`src/rtl/alu_pkg.sv`:
```
// Shared ALU op encodings, legality helper and issue-controller FSM states.
package alu_pkg;

    typedef enum logic [2:0] {
        OP_ADD = 3'b000,
        OP_SUB = 3'b001,
        OP_AND = 3'b010,
        OP_OR  = 3'b011,
        OP_NOT = 3'b100
    } alu_op_e;

    typedef enum logic [1:0] {
        S_IDLE,
        S_ISSUE,
        S_CAPTURE,
        S_RESP
    } state_e;

    typedef struct packed {
        logic zero;
        logic carry;
        logic err;
    } rsp_flags_t;

    function automatic logic is_legal(input logic [2:0] op);
        return op <= 3'(OP_NOT);
    endfunction

endpackage

```
`src/rtl/alu_issue_ctrl_if.sv`:
```
// Command and response channels between the host/sequencer and alu_issue_ctrl.
interface alu_issue_ctrl_if #(
    parameter int NREG = 4
);
    localparam int RA_W = $clog2(NREG);

    logic            cmd_valid;
    logic            cmd_ready;
    logic [2:0]      cmd_op;
    logic [RA_W-1:0] cmd_src1;
    logic [RA_W-1:0] cmd_src2;
    logic [RA_W-1:0] cmd_dst;

    logic            rsp_valid;
    logic            rsp_ready;
    logic [3:0]      rsp_data;
    logic [RA_W-1:0] rsp_dst;
    logic            rsp_zero;
    logic            rsp_carry;
    logic            rsp_err;

    modport master (
        output cmd_valid, cmd_op, cmd_src1, cmd_src2, cmd_dst, rsp_ready,
        input  cmd_ready, rsp_valid, rsp_data, rsp_dst, rsp_zero, rsp_carry, rsp_err
    );

    modport slave (
        input  cmd_valid, cmd_op, cmd_src1, cmd_src2, cmd_dst, rsp_ready,
        output cmd_ready, rsp_valid, rsp_data, rsp_dst, rsp_zero, rsp_carry, rsp_err
    );

endinterface

```
`src/rtl/alu_regfile.sv`:
```
// NREG x 4-bit register file: two async read ports, host + writeback write ports.
module alu_regfile #(
    parameter int NREG = 4,
    parameter int RA_W = $clog2(NREG)
) (
    input  logic            clk,
    input  logic            rst_n,
    input  logic [RA_W-1:0] rd_addr0,
    output logic [3:0]      rd_data0,
    input  logic [RA_W-1:0] rd_addr1,
    output logic [3:0]      rd_data1,
    input  logic            host_we,
    input  logic [RA_W-1:0] host_addr,
    input  logic [3:0]      host_data,
    input  logic            wb_we,
    input  logic [RA_W-1:0] wb_addr,
    input  logic [3:0]      wb_data
);

    logic [NREG-1:0][3:0] rf;

    assign rd_data0 = rf[rd_addr0];
    assign rd_data1 = rf[rd_addr1];

    // Writeback beats a same-cycle host write to the same register.
    for (genvar g = 0; g < NREG; g++) begin : g_reg
        always_ff @(posedge clk or negedge rst_n) begin
            if (!rst_n)
                rf[g] <= 4'd0;
            else if (wb_we && wb_addr == RA_W'(g))
                rf[g] <= wb_data;
            else if (host_we && host_addr == RA_W'(g))
                rf[g] <= host_data;
        end
    end

endmodule

```
`src/rtl/alu_issue_ctrl.sv`:
```
// Issues register-addressed commands to a combinational 4-bit ALU, writes back
// the result and returns a status response; one command in flight.
module alu_issue_ctrl
    import alu_pkg::*;
#(
    parameter int NREG = 4
) (
    input  logic                     clk,
    input  logic                     rst_n,
    input  logic                     wr_en,
    input  logic [$clog2(NREG)-1:0]  wr_addr,
    input  logic [3:0]               wr_data,
    alu_issue_ctrl_if.slave          bus,
    output logic [3:0]               alu_a,
    output logic [3:0]               alu_b,
    output logic [2:0]               alu_sel,
    input  logic [3:0]               alu_result
);

    localparam int RA_W = $clog2(NREG);

    state_e          state, state_nx;
    logic            accept, wb_we;
    logic [2:0]      op_q;
    logic [RA_W-1:0] dst_q;
    logic [3:0]      a_q, b_q, rd_a, rd_b;
    logic [4:0]      sum5;
    logic            carry_c;
    rsp_flags_t      flags;

    alu_regfile #(.NREG(NREG), .RA_W(RA_W)) u_rf (
        .clk       (clk),
        .rst_n     (rst_n),
        .rd_addr0  (bus.cmd_src1),
        .rd_data0  (rd_a),
        .rd_addr1  (bus.cmd_src2),
        .rd_data1  (rd_b),
        .host_we   (wr_en),
        .host_addr (wr_addr),
        .host_data (wr_data),
        .wb_we     (wb_we),
        .wb_addr   (dst_q),
        .wb_data   (alu_result)
    );

    always_ff @(posedge clk or negedge rst_n) begin
        if (!rst_n) state <= S_IDLE;
        else        state <= state_nx;
    end

    always_comb begin
        state_nx = state;
        case (state)
            S_IDLE:    if (accept) state_nx = is_legal(bus.cmd_op) ? S_ISSUE : S_RESP;
            S_ISSUE:   state_nx = S_CAPTURE;
            S_CAPTURE: state_nx = S_RESP;
            S_RESP:    if (bus.rsp_ready) state_nx = S_IDLE;
            default:   state_nx = S_IDLE;
        endcase
    end

    always_comb begin
        bus.cmd_ready = (state == S_IDLE);
        bus.rsp_valid = (state == S_RESP);
        wb_we         = (state == S_CAPTURE);
    end

    assign accept = bus.cmd_valid && bus.cmd_ready;

    // Carry/borrow come from the latched operands, not from the ALU.
    assign sum5    = {1'b0, a_q} + {1'b0, b_q};
    assign carry_c = (op_q == 3'(OP_ADD)) ? sum5[4] :
                     (op_q == 3'(OP_SUB)) ? (a_q < b_q) : 1'b0;

    always_ff @(posedge clk or negedge rst_n) begin
        if (!rst_n) begin
            op_q         <= 3'd0;
            dst_q        <= '0;
            a_q          <= 4'd0;
            b_q          <= 4'd0;
            alu_a        <= 4'd0;
            alu_b        <= 4'd0;
            alu_sel      <= 3'd0;
            bus.rsp_data <= 4'd0;
            bus.rsp_dst  <= '0;
            flags        <= '0;
        end else begin
            case (state)
                S_IDLE: if (accept) begin
                    op_q  <= bus.cmd_op;
                    dst_q <= bus.cmd_dst;
                    a_q   <= rd_a;
                    b_q   <= rd_b;
                    if (!is_legal(bus.cmd_op)) begin
                        bus.rsp_data <= 4'd0;
                        bus.rsp_dst  <= bus.cmd_dst;
                        flags        <= '{zero: 1'b1, carry: 1'b0, err: 1'b1};
                    end
                end
                S_ISSUE: begin
                    alu_a   <= a_q;
                    alu_b   <= b_q;
                    alu_sel <= op_q;
                end
                S_CAPTURE: begin
                    bus.rsp_data <= alu_result;
                    bus.rsp_dst  <= dst_q;
                    flags        <= '{zero: (alu_result == 4'd0), carry: carry_c, err: 1'b0};
                end
                default: ;
            endcase
        end
    end

    assign bus.rsp_zero  = flags.zero;
    assign bus.rsp_carry = flags.carry;
    assign bus.rsp_err   = flags.err;

endmodule

```
`src/flat_wrapper.sv`:
```
// flat-port wrapper written by rule: the top's interface ports become plain ports
module alu_issue_ctrl_flat import alu_pkg::*;
#(
    parameter int NREG = 4
)
  (clk, rst_n, wr_en, wr_addr, wr_data, alu_a, alu_b, alu_sel, alu_result, bus_cmd_valid, bus_cmd_op, bus_cmd_src1, bus_cmd_src2, bus_cmd_dst, bus_rsp_ready, bus_cmd_ready, bus_rsp_valid, bus_rsp_data, bus_rsp_dst, bus_rsp_zero, bus_rsp_carry, bus_rsp_err);
  alu_issue_ctrl_if #(.NREG(NREG)) bus_i ();
  input  logic clk;
  input  logic rst_n;
  input  logic wr_en;
  input  logic [$clog2(NREG)-1:0] wr_addr;
  input  logic [3:0] wr_data;
  output logic [3:0] alu_a;
  output logic [3:0] alu_b;
  output logic [2:0] alu_sel;
  input  logic [3:0] alu_result;
  input wire logic [$bits(bus_i.cmd_valid)-1:0] bus_cmd_valid;
  input wire logic [$bits(bus_i.cmd_op)-1:0] bus_cmd_op;
  input wire logic [$bits(bus_i.cmd_src1)-1:0] bus_cmd_src1;
  input wire logic [$bits(bus_i.cmd_src2)-1:0] bus_cmd_src2;
  input wire logic [$bits(bus_i.cmd_dst)-1:0] bus_cmd_dst;
  input wire logic [$bits(bus_i.rsp_ready)-1:0] bus_rsp_ready;
  output wire logic [$bits(bus_i.cmd_ready)-1:0] bus_cmd_ready;
  output wire logic [$bits(bus_i.rsp_valid)-1:0] bus_rsp_valid;
  output wire logic [$bits(bus_i.rsp_data)-1:0] bus_rsp_data;
  output wire logic [$bits(bus_i.rsp_dst)-1:0] bus_rsp_dst;
  output wire logic [$bits(bus_i.rsp_zero)-1:0] bus_rsp_zero;
  output wire logic [$bits(bus_i.rsp_carry)-1:0] bus_rsp_carry;
  output wire logic [$bits(bus_i.rsp_err)-1:0] bus_rsp_err;
  assign bus_i.cmd_valid = bus_cmd_valid;
  assign bus_i.cmd_op = bus_cmd_op;
  assign bus_i.cmd_src1 = bus_cmd_src1;
  assign bus_i.cmd_src2 = bus_cmd_src2;
  assign bus_i.cmd_dst = bus_cmd_dst;
  assign bus_i.rsp_ready = bus_rsp_ready;
  assign bus_cmd_ready = bus_i.cmd_ready;
  assign bus_rsp_valid = bus_i.rsp_valid;
  assign bus_rsp_data = bus_i.rsp_data;
  assign bus_rsp_dst = bus_i.rsp_dst;
  assign bus_rsp_zero = bus_i.rsp_zero;
  assign bus_rsp_carry = bus_i.rsp_carry;
  assign bus_rsp_err = bus_i.rsp_err;
  alu_issue_ctrl #(.NREG(NREG)) u_core (.clk(clk), .rst_n(rst_n), .wr_en(wr_en), .wr_addr(wr_addr), .wr_data(wr_data), .bus(bus_i), .alu_a(alu_a), .alu_b(alu_b), .alu_sel(alu_sel), .alu_result(alu_result));
endmodule
```
`config.mk`:
```
export PLATFORM = ihp-sg13g2
export DESIGN_NAME = alu_issue_ctrl_flat
export DESIGN_NICKNAME = d
export VERILOG_FILES = /design/src/rtl/alu_pkg.sv /design/src/rtl/alu_issue_ctrl_if.sv /design/src/rtl/alu_regfile.sv /design/src/rtl/alu_issue_ctrl.sv /design/src/flat_wrapper.sv
export SDC_FILE = /design/constraint.sdc
export NUM_CORES = 1
export LEC_CHECK = 0
export ABC_AREA = 1
export ABC_CLOCK_PERIOD_IN_PS = 2680
export BUFFER_PORTS_ARGS = -buffer_cell sg13g2_buf_4
export CAP_MARGIN = 5
export CORE_ASPECT_RATIO = 1.25
export CORE_MARGIN = 18
export CORE_UTILIZATION = 56
export DETAILED_ROUTE_END_ITERATION = 8
export PLACE_DENSITY_LB_ADDON = 0.15
export SETUP_SLACK_MARGIN = 0.4
export SYNTH_ARGS = -nofsm -noshare
export SYNTH_HDL_FRONTEND = slang
export SYNTH_SLANG_ARGS = --single-unit
```
`constraint.sdc`:
```
create_clock -name clk -period 2.68 [get_ports clk]
set_input_delay 0.67 -clock clk [delete_from_list [all_inputs] [get_ports clk]]
set_output_delay 0.67 -clock clk [all_outputs]
set_load 0.05 [all_outputs]
```
==> flow_summary.yaml, run 1 <==
status:
  status: "complete, no violations"
sta:
  whs_ns: 0.294
  fmax_mhz: 696
  tns_ns: 0
  final_max_slew_viol_count: 0
  hold_viol: 0
  setup_viol: 0
  rsz0062_at_grt: "false"
  drv_fanout: 0
  min_period_ns: 1.44
  fin_skew_ns: 0.00302
  tightest_slew_ns: 0.226
  max-slew-margin-rel_pct: 91.0
  timing.final.ws_setup_ns: 1.24
  fin_crit_sh_pct: 53.6
global_route:
  grt_pass1_wl_mm: 12.7
  first_global_vias: 2074
  antenna_found_initial: 0
  grt_overflow: 0
  grt_util_all_layers_pct: 7.02
  grt_max_degree: 9
route:
  drt-pass1-iter-count: 4
  drcViolationCount: 0
  dr.first_iter.drc_count: 135
  postRouteAntennaNets: 0
  vias_per_cell: 5.96
  wire_per_inst_um: 21.5
  finalWirelength_mm: 8.04
  num_vias: 2222
power:
  p_sw_w: 0.000946
  combinationalPowerShare_pct: 34.4
  seqPwrFrac_pct: 56.1
  p_per_area_nw_per_um2: 542
  swShare_pct: 32.0
  pwr-share-clk_pct: 9.6
  p_int_w: 0.00201
  irDropWorstVdd_mv: 6.00
  p_leak_nw: 184
placement:
  dp_hpwl_mm: 6.63
  gp_congestion: 0.490
  pre_cts_ws_ns: 1.13
  io_buffers: 45
yosys:
  ys_seq_area_share_pct: 54.6
  syn_nets: 327
  syn_inst: 303
  synth.avg_cell_area_um2: 15.1
  ys_types: 21
  synth.area.top_cells: "dfrbpq_1 55%, o21ai_1 8.9%, nand2_1 8.9%"
  yosysWarningCount: 1
  yosysTopAreaCellShare_pct: 54.6
  ys_seq_elements: 51
  netlist_area_um2: 4580
  yosys.area.top_type: "dfrbpq_1"
clock_network:
  cts_hold_buffers: 0
  cts.htree.levels: 3
  cts_buffers: 9
  clock-sinks: 51
  cts_tree: "built"
  cts.path.max_buffers: 2
  clk_pin_slew_ns: 0.05
  clock_latency_ns: 0.23
  cts_resized: 0
  postCtsSetupBuffers: 0
  root_buffer: "buf_4"
die:
  nWellTaps: 0
  start_util_pct: 57.8
  num_rows: 26
  die_area_um2: 16000
  die_w_um: 117
  ios: 46
  die_y_um: 137
  core_um2: 7930
setup_path:
  crit_buf_inv: 1
  critPathTopFamily: "flip-flops"
  worstPathCellList: "nor2_1 -> buf_4"
  crit_fanout: 4
  crit_path_max_incr_delay_ns: 0.23
  start_kind: "flop"
  cp.required_ns: 2.01
  worstSetupEndpointType: "output pin"
  crit_arrival_ns: 0.77
  r2r_slack_ns: 1.54
  slowest_stage: "dfrbpq_1"
  path_class: "flop to output pin"
finish:
  final_util_pct: 68.9
  layout-drive-gt1-share_pct: 17.4
  fillerInstances: 402
  nNetsFinal: 394
  area_growth_pct: 19.3
  diodes: 0
min_path:
  hp-class: "flop to flop"
job:
  drv_cap: 0
-- logic make-up after synthesis --
| kind of cell | count (synthesis) | synth area share, % |
|---|---|---|
| AO/OA/AOI/OAI | 103 | 20.9 |
| XOR/XNOR | 1 | 0.317 |
| buffers and inverters | 54 | 7.05 |
| flip-flops | 51 | 54.6 |
| multiplexers | 2 | 0.792 |
| AND/OR/NAND/NOR | 92 | 16.3 |
-- routing by layer --
metal	track usage (%)	routed length, µm
Metal5	0	0
Metal2	19.9	4480
Metal4	0	369
Metal3	9.52	3190
-- power by group through the flow --
stage	clock network [W]	logic, W	registers (W)
floorplan	0	0.000462	0.00186
global placement	0	0.00100	0.00167
detailed placement	0	0.00102	0.00168
CTS	0.000292	0.00103	0.00166
global route	0.000320	0.00112	0.00169
finish	0.000283	0.00102	0.00166
-- synth_stat cells (all sizes together) --
master,count
buf,5
xor2,1
o21ai,45
nand4,1
nor2,9
nand2,58
a22oi,14
nor2b,1
nor3,14
a21oi,44
mux2,2
nand3,8
nand2b,1
dfrbpq,51
inv,49
-- final timing paths --
path | from | to | depth (start not counted)
setup / recovery | u_core.state[1]$_DFFE_PN0P_ | bus_cmd_ready | 2
hold / removal | u_core.alu_sel[0]$_DFFE_PN0P_ | u_core.alu_sel[0]$_DFFE_PN0P_ | 2
setup reg to reg | u_core.state[1]$_DFFE_PN0P_ | u_core.u_rf.rf[5]$_DFFE_PN0P_ | 7
hold reg to reg | u_core.alu_sel[0]$_DFFE_PN0P_ | u_core.alu_sel[0]$_DFFE_PN0P_ | 2
max in group asynchronous | rst_n | u_core.alu_a[2]$_DFFE_PN0P_ | 3
min in group asynchronous | rst_n | u_core.u_rf.rf[5]$_DFFE_PN0P_ | 1
-- worst min-delay path, cell delays in order (launching register included) --
cell,delay (ns)
dfrbpq_1,0.18
nand2_1,0.04
o21ai_1,0.04
-- final cells by class --
class	instances	area [µm²]	share of cell area, %
flip-flops and latches	51	2500	45.7
multi-input cells	198	1760	32.2
repair buffers	61	769	14.1
inverters	49	279	5.11
clock buffers	9	131	2.39
clock inverters	5	27.2	0.498
-- per-stage QoR --
step	cells	power, W	cell area (µm²)
after floorplan	303	0.00233	4580
after global placement	359	0.00267	5310
after detailed placement	359	0.00270	5310
after CTS	373	0.00298	5460
after global routing	373	0.00312	5460
final	373	0.00296	5460
-- cell usage in the layout (no fill, tap or decap), drive strengths merged --
cell type  instances
buf               70
nand2             58
inv               54
dfrbpq            51
o21ai             45
a21oi             44
a22oi             14
nor3              14
nor2               9
nand3              8
mux2               2
nor2b              1
nand2b             1
xor2               1
nand4              1
-- flip-flops by register name, summed over array words and instances (netlist names) --
name                  cells
u_core.bus.rsp_zero       1
u_core.b_q                4
u_core.bus.rsp_data       4
u_core.alu_b              4
u_core.bus.rsp_carry      1
u_core.bus.rsp_err        1
u_core.alu_sel            3
u_core.u_rf.rf           16
u_core.alu_a              4
u_core.state              2
u_core.dst_q              2
u_core.op_q               3
u_core.bus.rsp_dst        2
u_core.a_q                4
Power figures use the tool's default switching activity.
==> run 2, diff against run 1 <==
- ABC_CLOCK_PERIOD_IN_PS: 2680 -> 1250
- CORE_UTILIZATION: 56 -> 51
- clock period: 2.68 -> 1.25 ns (I/O delays scaled with it)
==> run 2 against run 1 <==
Net effect: die area rose by 7.0%; count of clock-buffer cells in the layout rose by 2; sequential power rose by 120%; critical path type is now flop to flop.
==> flow_summary.yaml, run 2 (same netlist as run 1, synthesis figures left out) <==
power:
  seqPwrFrac_pct: 49.0
  combinationalPowerShare_pct: 42.3
  p_leak_nw: 189
  p_per_area_nw_per_um2: 1150
  p_int_w: 0.00512
  pwr-share-clk_pct: 8.8
  p_sw_w: 0.00240
  irDropWorstVdd_mv: 9.25
  swShare_pct: 31.9
setup_path:
  critPathTopFamily: "compound AO/OA/AOI/OAI gates"
  cp-endpoint: "u_core.u_rf.rf[12]$_DFFE_PN0P_"
  startpoint: "u_core.state[1]$_DFFE_PN0P_"
  crit_arrival_ns: 1.16
  cp.depth: 6
  crit_fanout: 4
  start_kind: "flop"
  crit_path_max_incr_delay_ns: 0.23
  worstPathCellList: "inv_4 -> nor2_2 -> nand2_2 -> buf_1 -> o21ai_1 -> o21ai_1"
  worstSetupEndpointType: "flop"
  reg2reg_to: "u_core.u_rf.rf[12]$_DFFE_PN0P_"
  reg2regPathDepth: 6
  r2r_slack_ns: 0.20
  crit_top_cell: "o21ai_1"
  crit_buf_inv: 2
  cp.required_ns: 1.36
  path_class: "flop to flop"
  slowest_stage: "dfrbpq_2"
  reg2reg_from: "u_core.state[1]$_DFFE_PN0P_"
clock_network:
  cts_buffers: 9
  clk_pin_slew_ns: 0.05
  clock-sinks: 51
  clock_latency_ns: 0.24
  cts.htree.levels: 3
  cts.path.max_buffers: 2
  cts_tree: "built"
  root_buffer: "buf_4"
  cts_hold_buffers: 0
sta:
  min_period_ns: 1.05
  max-slew-margin-rel_pct: 88.2
  drv_fanout: 0
  rsz0062_at_grt: "true"
  tns_ns: 0
  final_max_slew_viol_count: 0
  timing.final.ws_setup_ns: 0.205
  tightest_slew_ns: 0.297
  fmax_mhz: 957
  fin_skew_ns: 0.00886
  fin_crit_sh_pct: 83.6
  hold_viol: 0
  setup_viol: 0
route:
  num_vias: 2493
  postRouteAntennaNets: 0
  finalWirelength_mm: 9.76
  wire_per_inst_um: 23.0
  wl_metal2_mm: 5.76
  drt-pass1-iter-count: 4
  dr_wl_metal3_mm: 3.65
  dr.first_iter.drc_count: 202
  drcViolationCount: 0
  metal4_length_um: 348
  vias_per_cell: 5.88
die:
  num_rows: 27
  die_w_um: 121
  core_um2: 8620
  start_util_pct: 53.1
  ios: 46
  nWellTaps: 0
  die_y_um: 142
  die_area_um2: 17100
finish:
  regArea_um2: 2530
  area_growth_pct: 42.2
  diodes: 0
  layout-drive-gt1-share_pct: 34.4
  multi_input_area_um2: 1970
  largest_register_ffs: 16
  nNetsFinal: 443
  most-common-layout-cells: "48 x inv_1, 48 x buf_1, 46 x nand2_1, 45 x o21ai_1, 35 x buf_8"
  regMostFlops: "u_core.u_rf.rf"
  fillerInstances: 371
placement:
  gp_congestion: 0.489
  dp_hpwl_mm: 6.76
  pre_cts_ws_ns: 0.182
  io_buffers: 45
min_path:
  min-delay-start: "bus_rsp_ready"
  hp-class: "primary input to flop"
  whs_path_depth: 2
global_route:
  top_usage_layer: "Metal2"
  grt_max_degree: 9
  grt_pass1_wl_mm: 14.6
  grt_use_metal3_pct: 9.97
  first_global_vias: 2292
  antenna_found_initial: 0
  grt_overflow: 0
  use_metal4_pct: 0.0821
  grt_util_all_layers_pct: 7.72
  metal2_usage_pct: 22.2
status:
  status: "complete, no violations"
job:
  drv_cap: 0
run 2: cell count changes in the layout (fill, tap and decap cells not counted), moves of 10 or more:
cell and change:
dfrbpq_2 +20, a21oi_1 -19, buf_8 +35, a21oi_2 +19
dfrbpq_1 -20, buf_1 +32, buf_4 -22, nand2_1 -10
nand2_2 +10
run 2: final cells by class:
class                   instances  share of cell area, %
clock inverters                 5                  0.418
flip-flops and latches         51                   38.9
repair buffers                110                   23.8
clock buffers                  11                   2.23
inverters                      49                   4.48
multi-input cells             198                   30.2
run 2: layer usage:
layer   share of wire (%)  vias to the layer above
Metal5                  0                        -
Metal1                  -                     1301
Metal2                 59                     1111
Metal4                3.6                        0
Metal3                 37                       81
run 2: repair_timing:
| item | 4_1_cts | 5_1_grt |
|---|---|---|
| gates resized for setup | 69 | 31 |
| endpoints found under the setup margin | 65 | 68 |
| pin swaps | 9 | 10 |
| setup buffers | 24 | 23 |
run 2: per-stage QoR:
step / std cells / utilization [%] / cell area (µm²) / hold WS, ns / power (W)
floorplan: 303 / - / 4620 / 0.292 / 0.00502
global placement: 361 / 62.3 / 5370 / 0.279 / 0.00579
detailed placement: 361 / 62.3 / 5370 / 0.283 / 0.00584
CTS: 401 / 71.5 / 6170 / 0.237 / 0.00722
global route: 424 / 75.5 / 6510 / 0.218 / 0.00788
finish: 424 / 75.5 / 6510 / 0.237 / 0.00752
run 2: worst min path at each step:
stage,to,slack (ns)
after floorplan,u_core.u_rf.rf[12]$_DFFE_PN0P_,0.29
after global placement,u_core.alu_sel[2]$_DFFE_PN0P_,0.28
after detailed placement,u_core.alu_sel[2]$_DFFE_PN0P_,0.28
after CTS,u_core.op_q[1]$_DFFE_PN0P_,0.24
after global routing,u_core.state[1]$_DFFE_PN0P_,0.22
final,u_core.state[1]$_DFFE_PN0P_,0.24
run 2: power by group through the flow:
stage          sequential, W  combinational [W]  clock [W]
3_5_place_dp         0.00360            0.00224          0
6_report             0.00368            0.00318   0.000659
3_3_place_gp         0.00359            0.00220          0
2_1_floorplan        0.00400            0.00102          0
4_1_cts              0.00367            0.00288   0.000665
5_1_grt              0.00374            0.00341   0.000734
==> run 3, diff against run 2 <==
- ABC_CLOCK_PERIOD_IN_PS: 1250 -> 1050
- CORE_UTILIZATION: 51 -> 56
- clock period: 1.25 -> 1.05 ns (I/O delays scaled with it)
==> run 3 against run 2 <==
Net effect: non-clock buffer count increased by 14; critical path depth up 2; routed wire length increased by 9.7%; setup slack worse by 0.17 ns; combinational power grew 22%; power rose by 20%; die area down 6.5%; final cell count increased by 3.3%; global-route usage rose by 0.65 points.
==> flow_summary.yaml, run 3 (same netlist as run 1, synthesis figures left out) <==
status:
  status: "complete, no violations"
route:
  wire_per_inst_um: 24.4
  num_vias: 2675
  drcViolationCount: 0
  dr_wl_metal3_mm: 3.70
  finalWirelength_mm: 10.7
  metal4_length_um: 930
  vias_per_cell: 6.11
  drt-pass1-iter-count: 4
  postRouteAntennaNets: 0
  dr.first_iter.drc_count: 215
  wl_metal2_mm: 6.05
power:
  p_leak_nw: 146
  irDropWorstVdd_mv: 14.8
  p_per_area_nw_per_um2: 1370
sta:
  whs_ns: 0.193
  tightest_slew_ns: 0.312
  final_max_slew_viol_count: 0
  tns_ns: 0
  drv_fanout: 0
  max-slew-margin-rel_pct: 87.6
  fmax_mhz: 986
  setup_viol: 0
  min_period_ns: 1.01
  hold_viol: 0
  fin_crit_sh_pct: 96.6
  fin_skew_ns: 0.00899
  rsz0062_at_grt: "true"
placement:
  gp_congestion: 0.498
  io_buffers: 45
  dp_hpwl_mm: 6.96
clock_network:
  clock_latency_ns: 0.24
  cts.htree.levels: 3
  root_buffer: "buf_4"
  cts_buffers: 9
  cts.path.max_buffers: 2
  clock-sinks: 51
  clk_pin_slew_ns: 0.05
  cts_hold_buffers: 0
  cts_tree: "built"
die:
  core_um2: 7930
  die_area_um2: 16000
  ios: 46
  nWellTaps: 0
  die_w_um: 117
  die_y_um: 137
  start_util_pct: 57.8
  num_rows: 26
finish:
  area_growth_pct: 44.6
  most-common-layout-cells: "55 x buf_1, 48 x inv_1, 47 x nand2_1, 45 x o21ai_1, 35 x buf_8"
  largest_register_ffs: 16
  layout_commonest_cell: "buf_1"
  diodes: 0
  layout-drive-gt1-share_pct: 34.5
  nNetsFinal: 457
  regMostFlops: "u_core.u_rf.rf"
  fillerInstances: 288
global_route:
  grt_pass1_wl_mm: 15.2
  grt_util_all_layers_pct: 8.37
  first_global_vias: 2307
  grt_overflow: 0
  grt_max_degree: 9
  antenna_found_initial: 0
setup_path:
  crit_arrival_ns: 1.12
  reg2regPathDepth: 8
  path_class: "flop to flop"
  start_kind: "flop"
  reg2reg_to: "u_core.u_rf.rf[3]$_DFFE_PN0P_"
  worstSetupEndpointType: "flop"
  reg2reg_from: "u_core.state[1]$_DFFE_PN0P_"
  crit_fanout: 4
  cp.required_ns: 1.16
  r2r_slack_ns: 0.04
min_path:
  whs_path_depth: 3
  hold_end: "u_core.op_q[2]$_DFFE_PN0P_"
  hp-class: "primary input to flop"
  min-delay-start: "bus_cmd_op[2]"
job:
  drv_cap: 0
-- run 3: area by class of cell --
type	instances	area (µm²)	area share, %
repair buffers	124	1670	25.2
clock buffers	11	145	2.19
flip-flops and latches	51	2540	38.3
clock inverters	5	27.2	0.411
multi-input cells	198	1960	29.5
inverters	49	288	4.36
-- run 3: through the flow --
stage / cell area (µm²) / std cells / total power (W) / worst slack (ns) / utilization [%]
floorplan: 4640 / 303 / 0.00602 / 0.148 / -
global placement: 5410 / 364 / 0.00691 / 0.0792 / 68.3
detailed placement: 5410 / 364 / 0.00700 / 0.0628 / 68.3
CTS: 6220 / 411 / 0.00860 / 0.0873 / 78.5
global route: 6620 / 438 / 0.00950 / -0.0324 / 83.5
finish: 6620 / 438 / 0.00906 / 0.0354 / 83.5
-- run 3: worst max-delay path by stage --
| stage | to | depth (start not counted) | slack (ns) | start |
|---|---|---|---|---|
| floorplan | u_core.u_rf.rf[4]$_DFFE_PN0P_ | 7 | 0.15 | u_core.state[1]$_DFFE_PN0P_ |
| global placement | u_core.bus.rsp_dst[0]$_DFFE_PN0P_ | 8 | 0.08 | bus_cmd_op[0] |
| detailed placement | u_core.bus.rsp_dst[0]$_DFFE_PN0P_ | 8 | 0.06 | bus_cmd_op[0] |
| CTS | u_core.u_rf.rf[13]$_DFFE_PN0P_ | 7 | 0.09 | u_core.state[1]$_DFFE_PN0P_ |
| global route | u_core.u_rf.rf[1]$_DFFE_PN0P_ | 8 | -0.03 | u_core.state[1]$_DFFE_PN0P_ |
| finish | u_core.u_rf.rf[3]$_DFFE_PN0P_ | 8 | 0.04 | u_core.state[1]$_DFFE_PN0P_ |
-- run 3: routing by layer --
metal,vias up,share of wire [%],track usage (%)
Metal3,142,35,10.3
Metal5,-,0.22,0
Metal4,3,8.7,0
Metal1,1338,-,-
Metal2,1192,57,25.1
-- run 3: worst max-delay path, cell delays in order, from the launching register on --
cell and delay [ns]:
dfrbpq_2 0.22, inv_4 0.04, nor2_2 0.10, buf_1 0.10, inv_2 0.05, nor3_2 0.13
buf_2 0.13, a21oi_2 0.03, a22oi_1 0.08
-- run 3: timing repair --
action	CTS	global route
setup buffers	31	27
hold endpoints to repair	0	0
setup endpoints to repair	71	72
gates cloned	0	0
gates resized for setup	62	30
pin swaps	8	16
-- run 3: where the power goes --
| part | internal, W | switching (W) |
|---|---|---|
| clock | 0.000352 | 0.000432 |
| sequential | 0.00395 | 0.000445 |
| combinational | 0.00184 | 0.00204 |
| total | 0.00614 | 0.00291 |
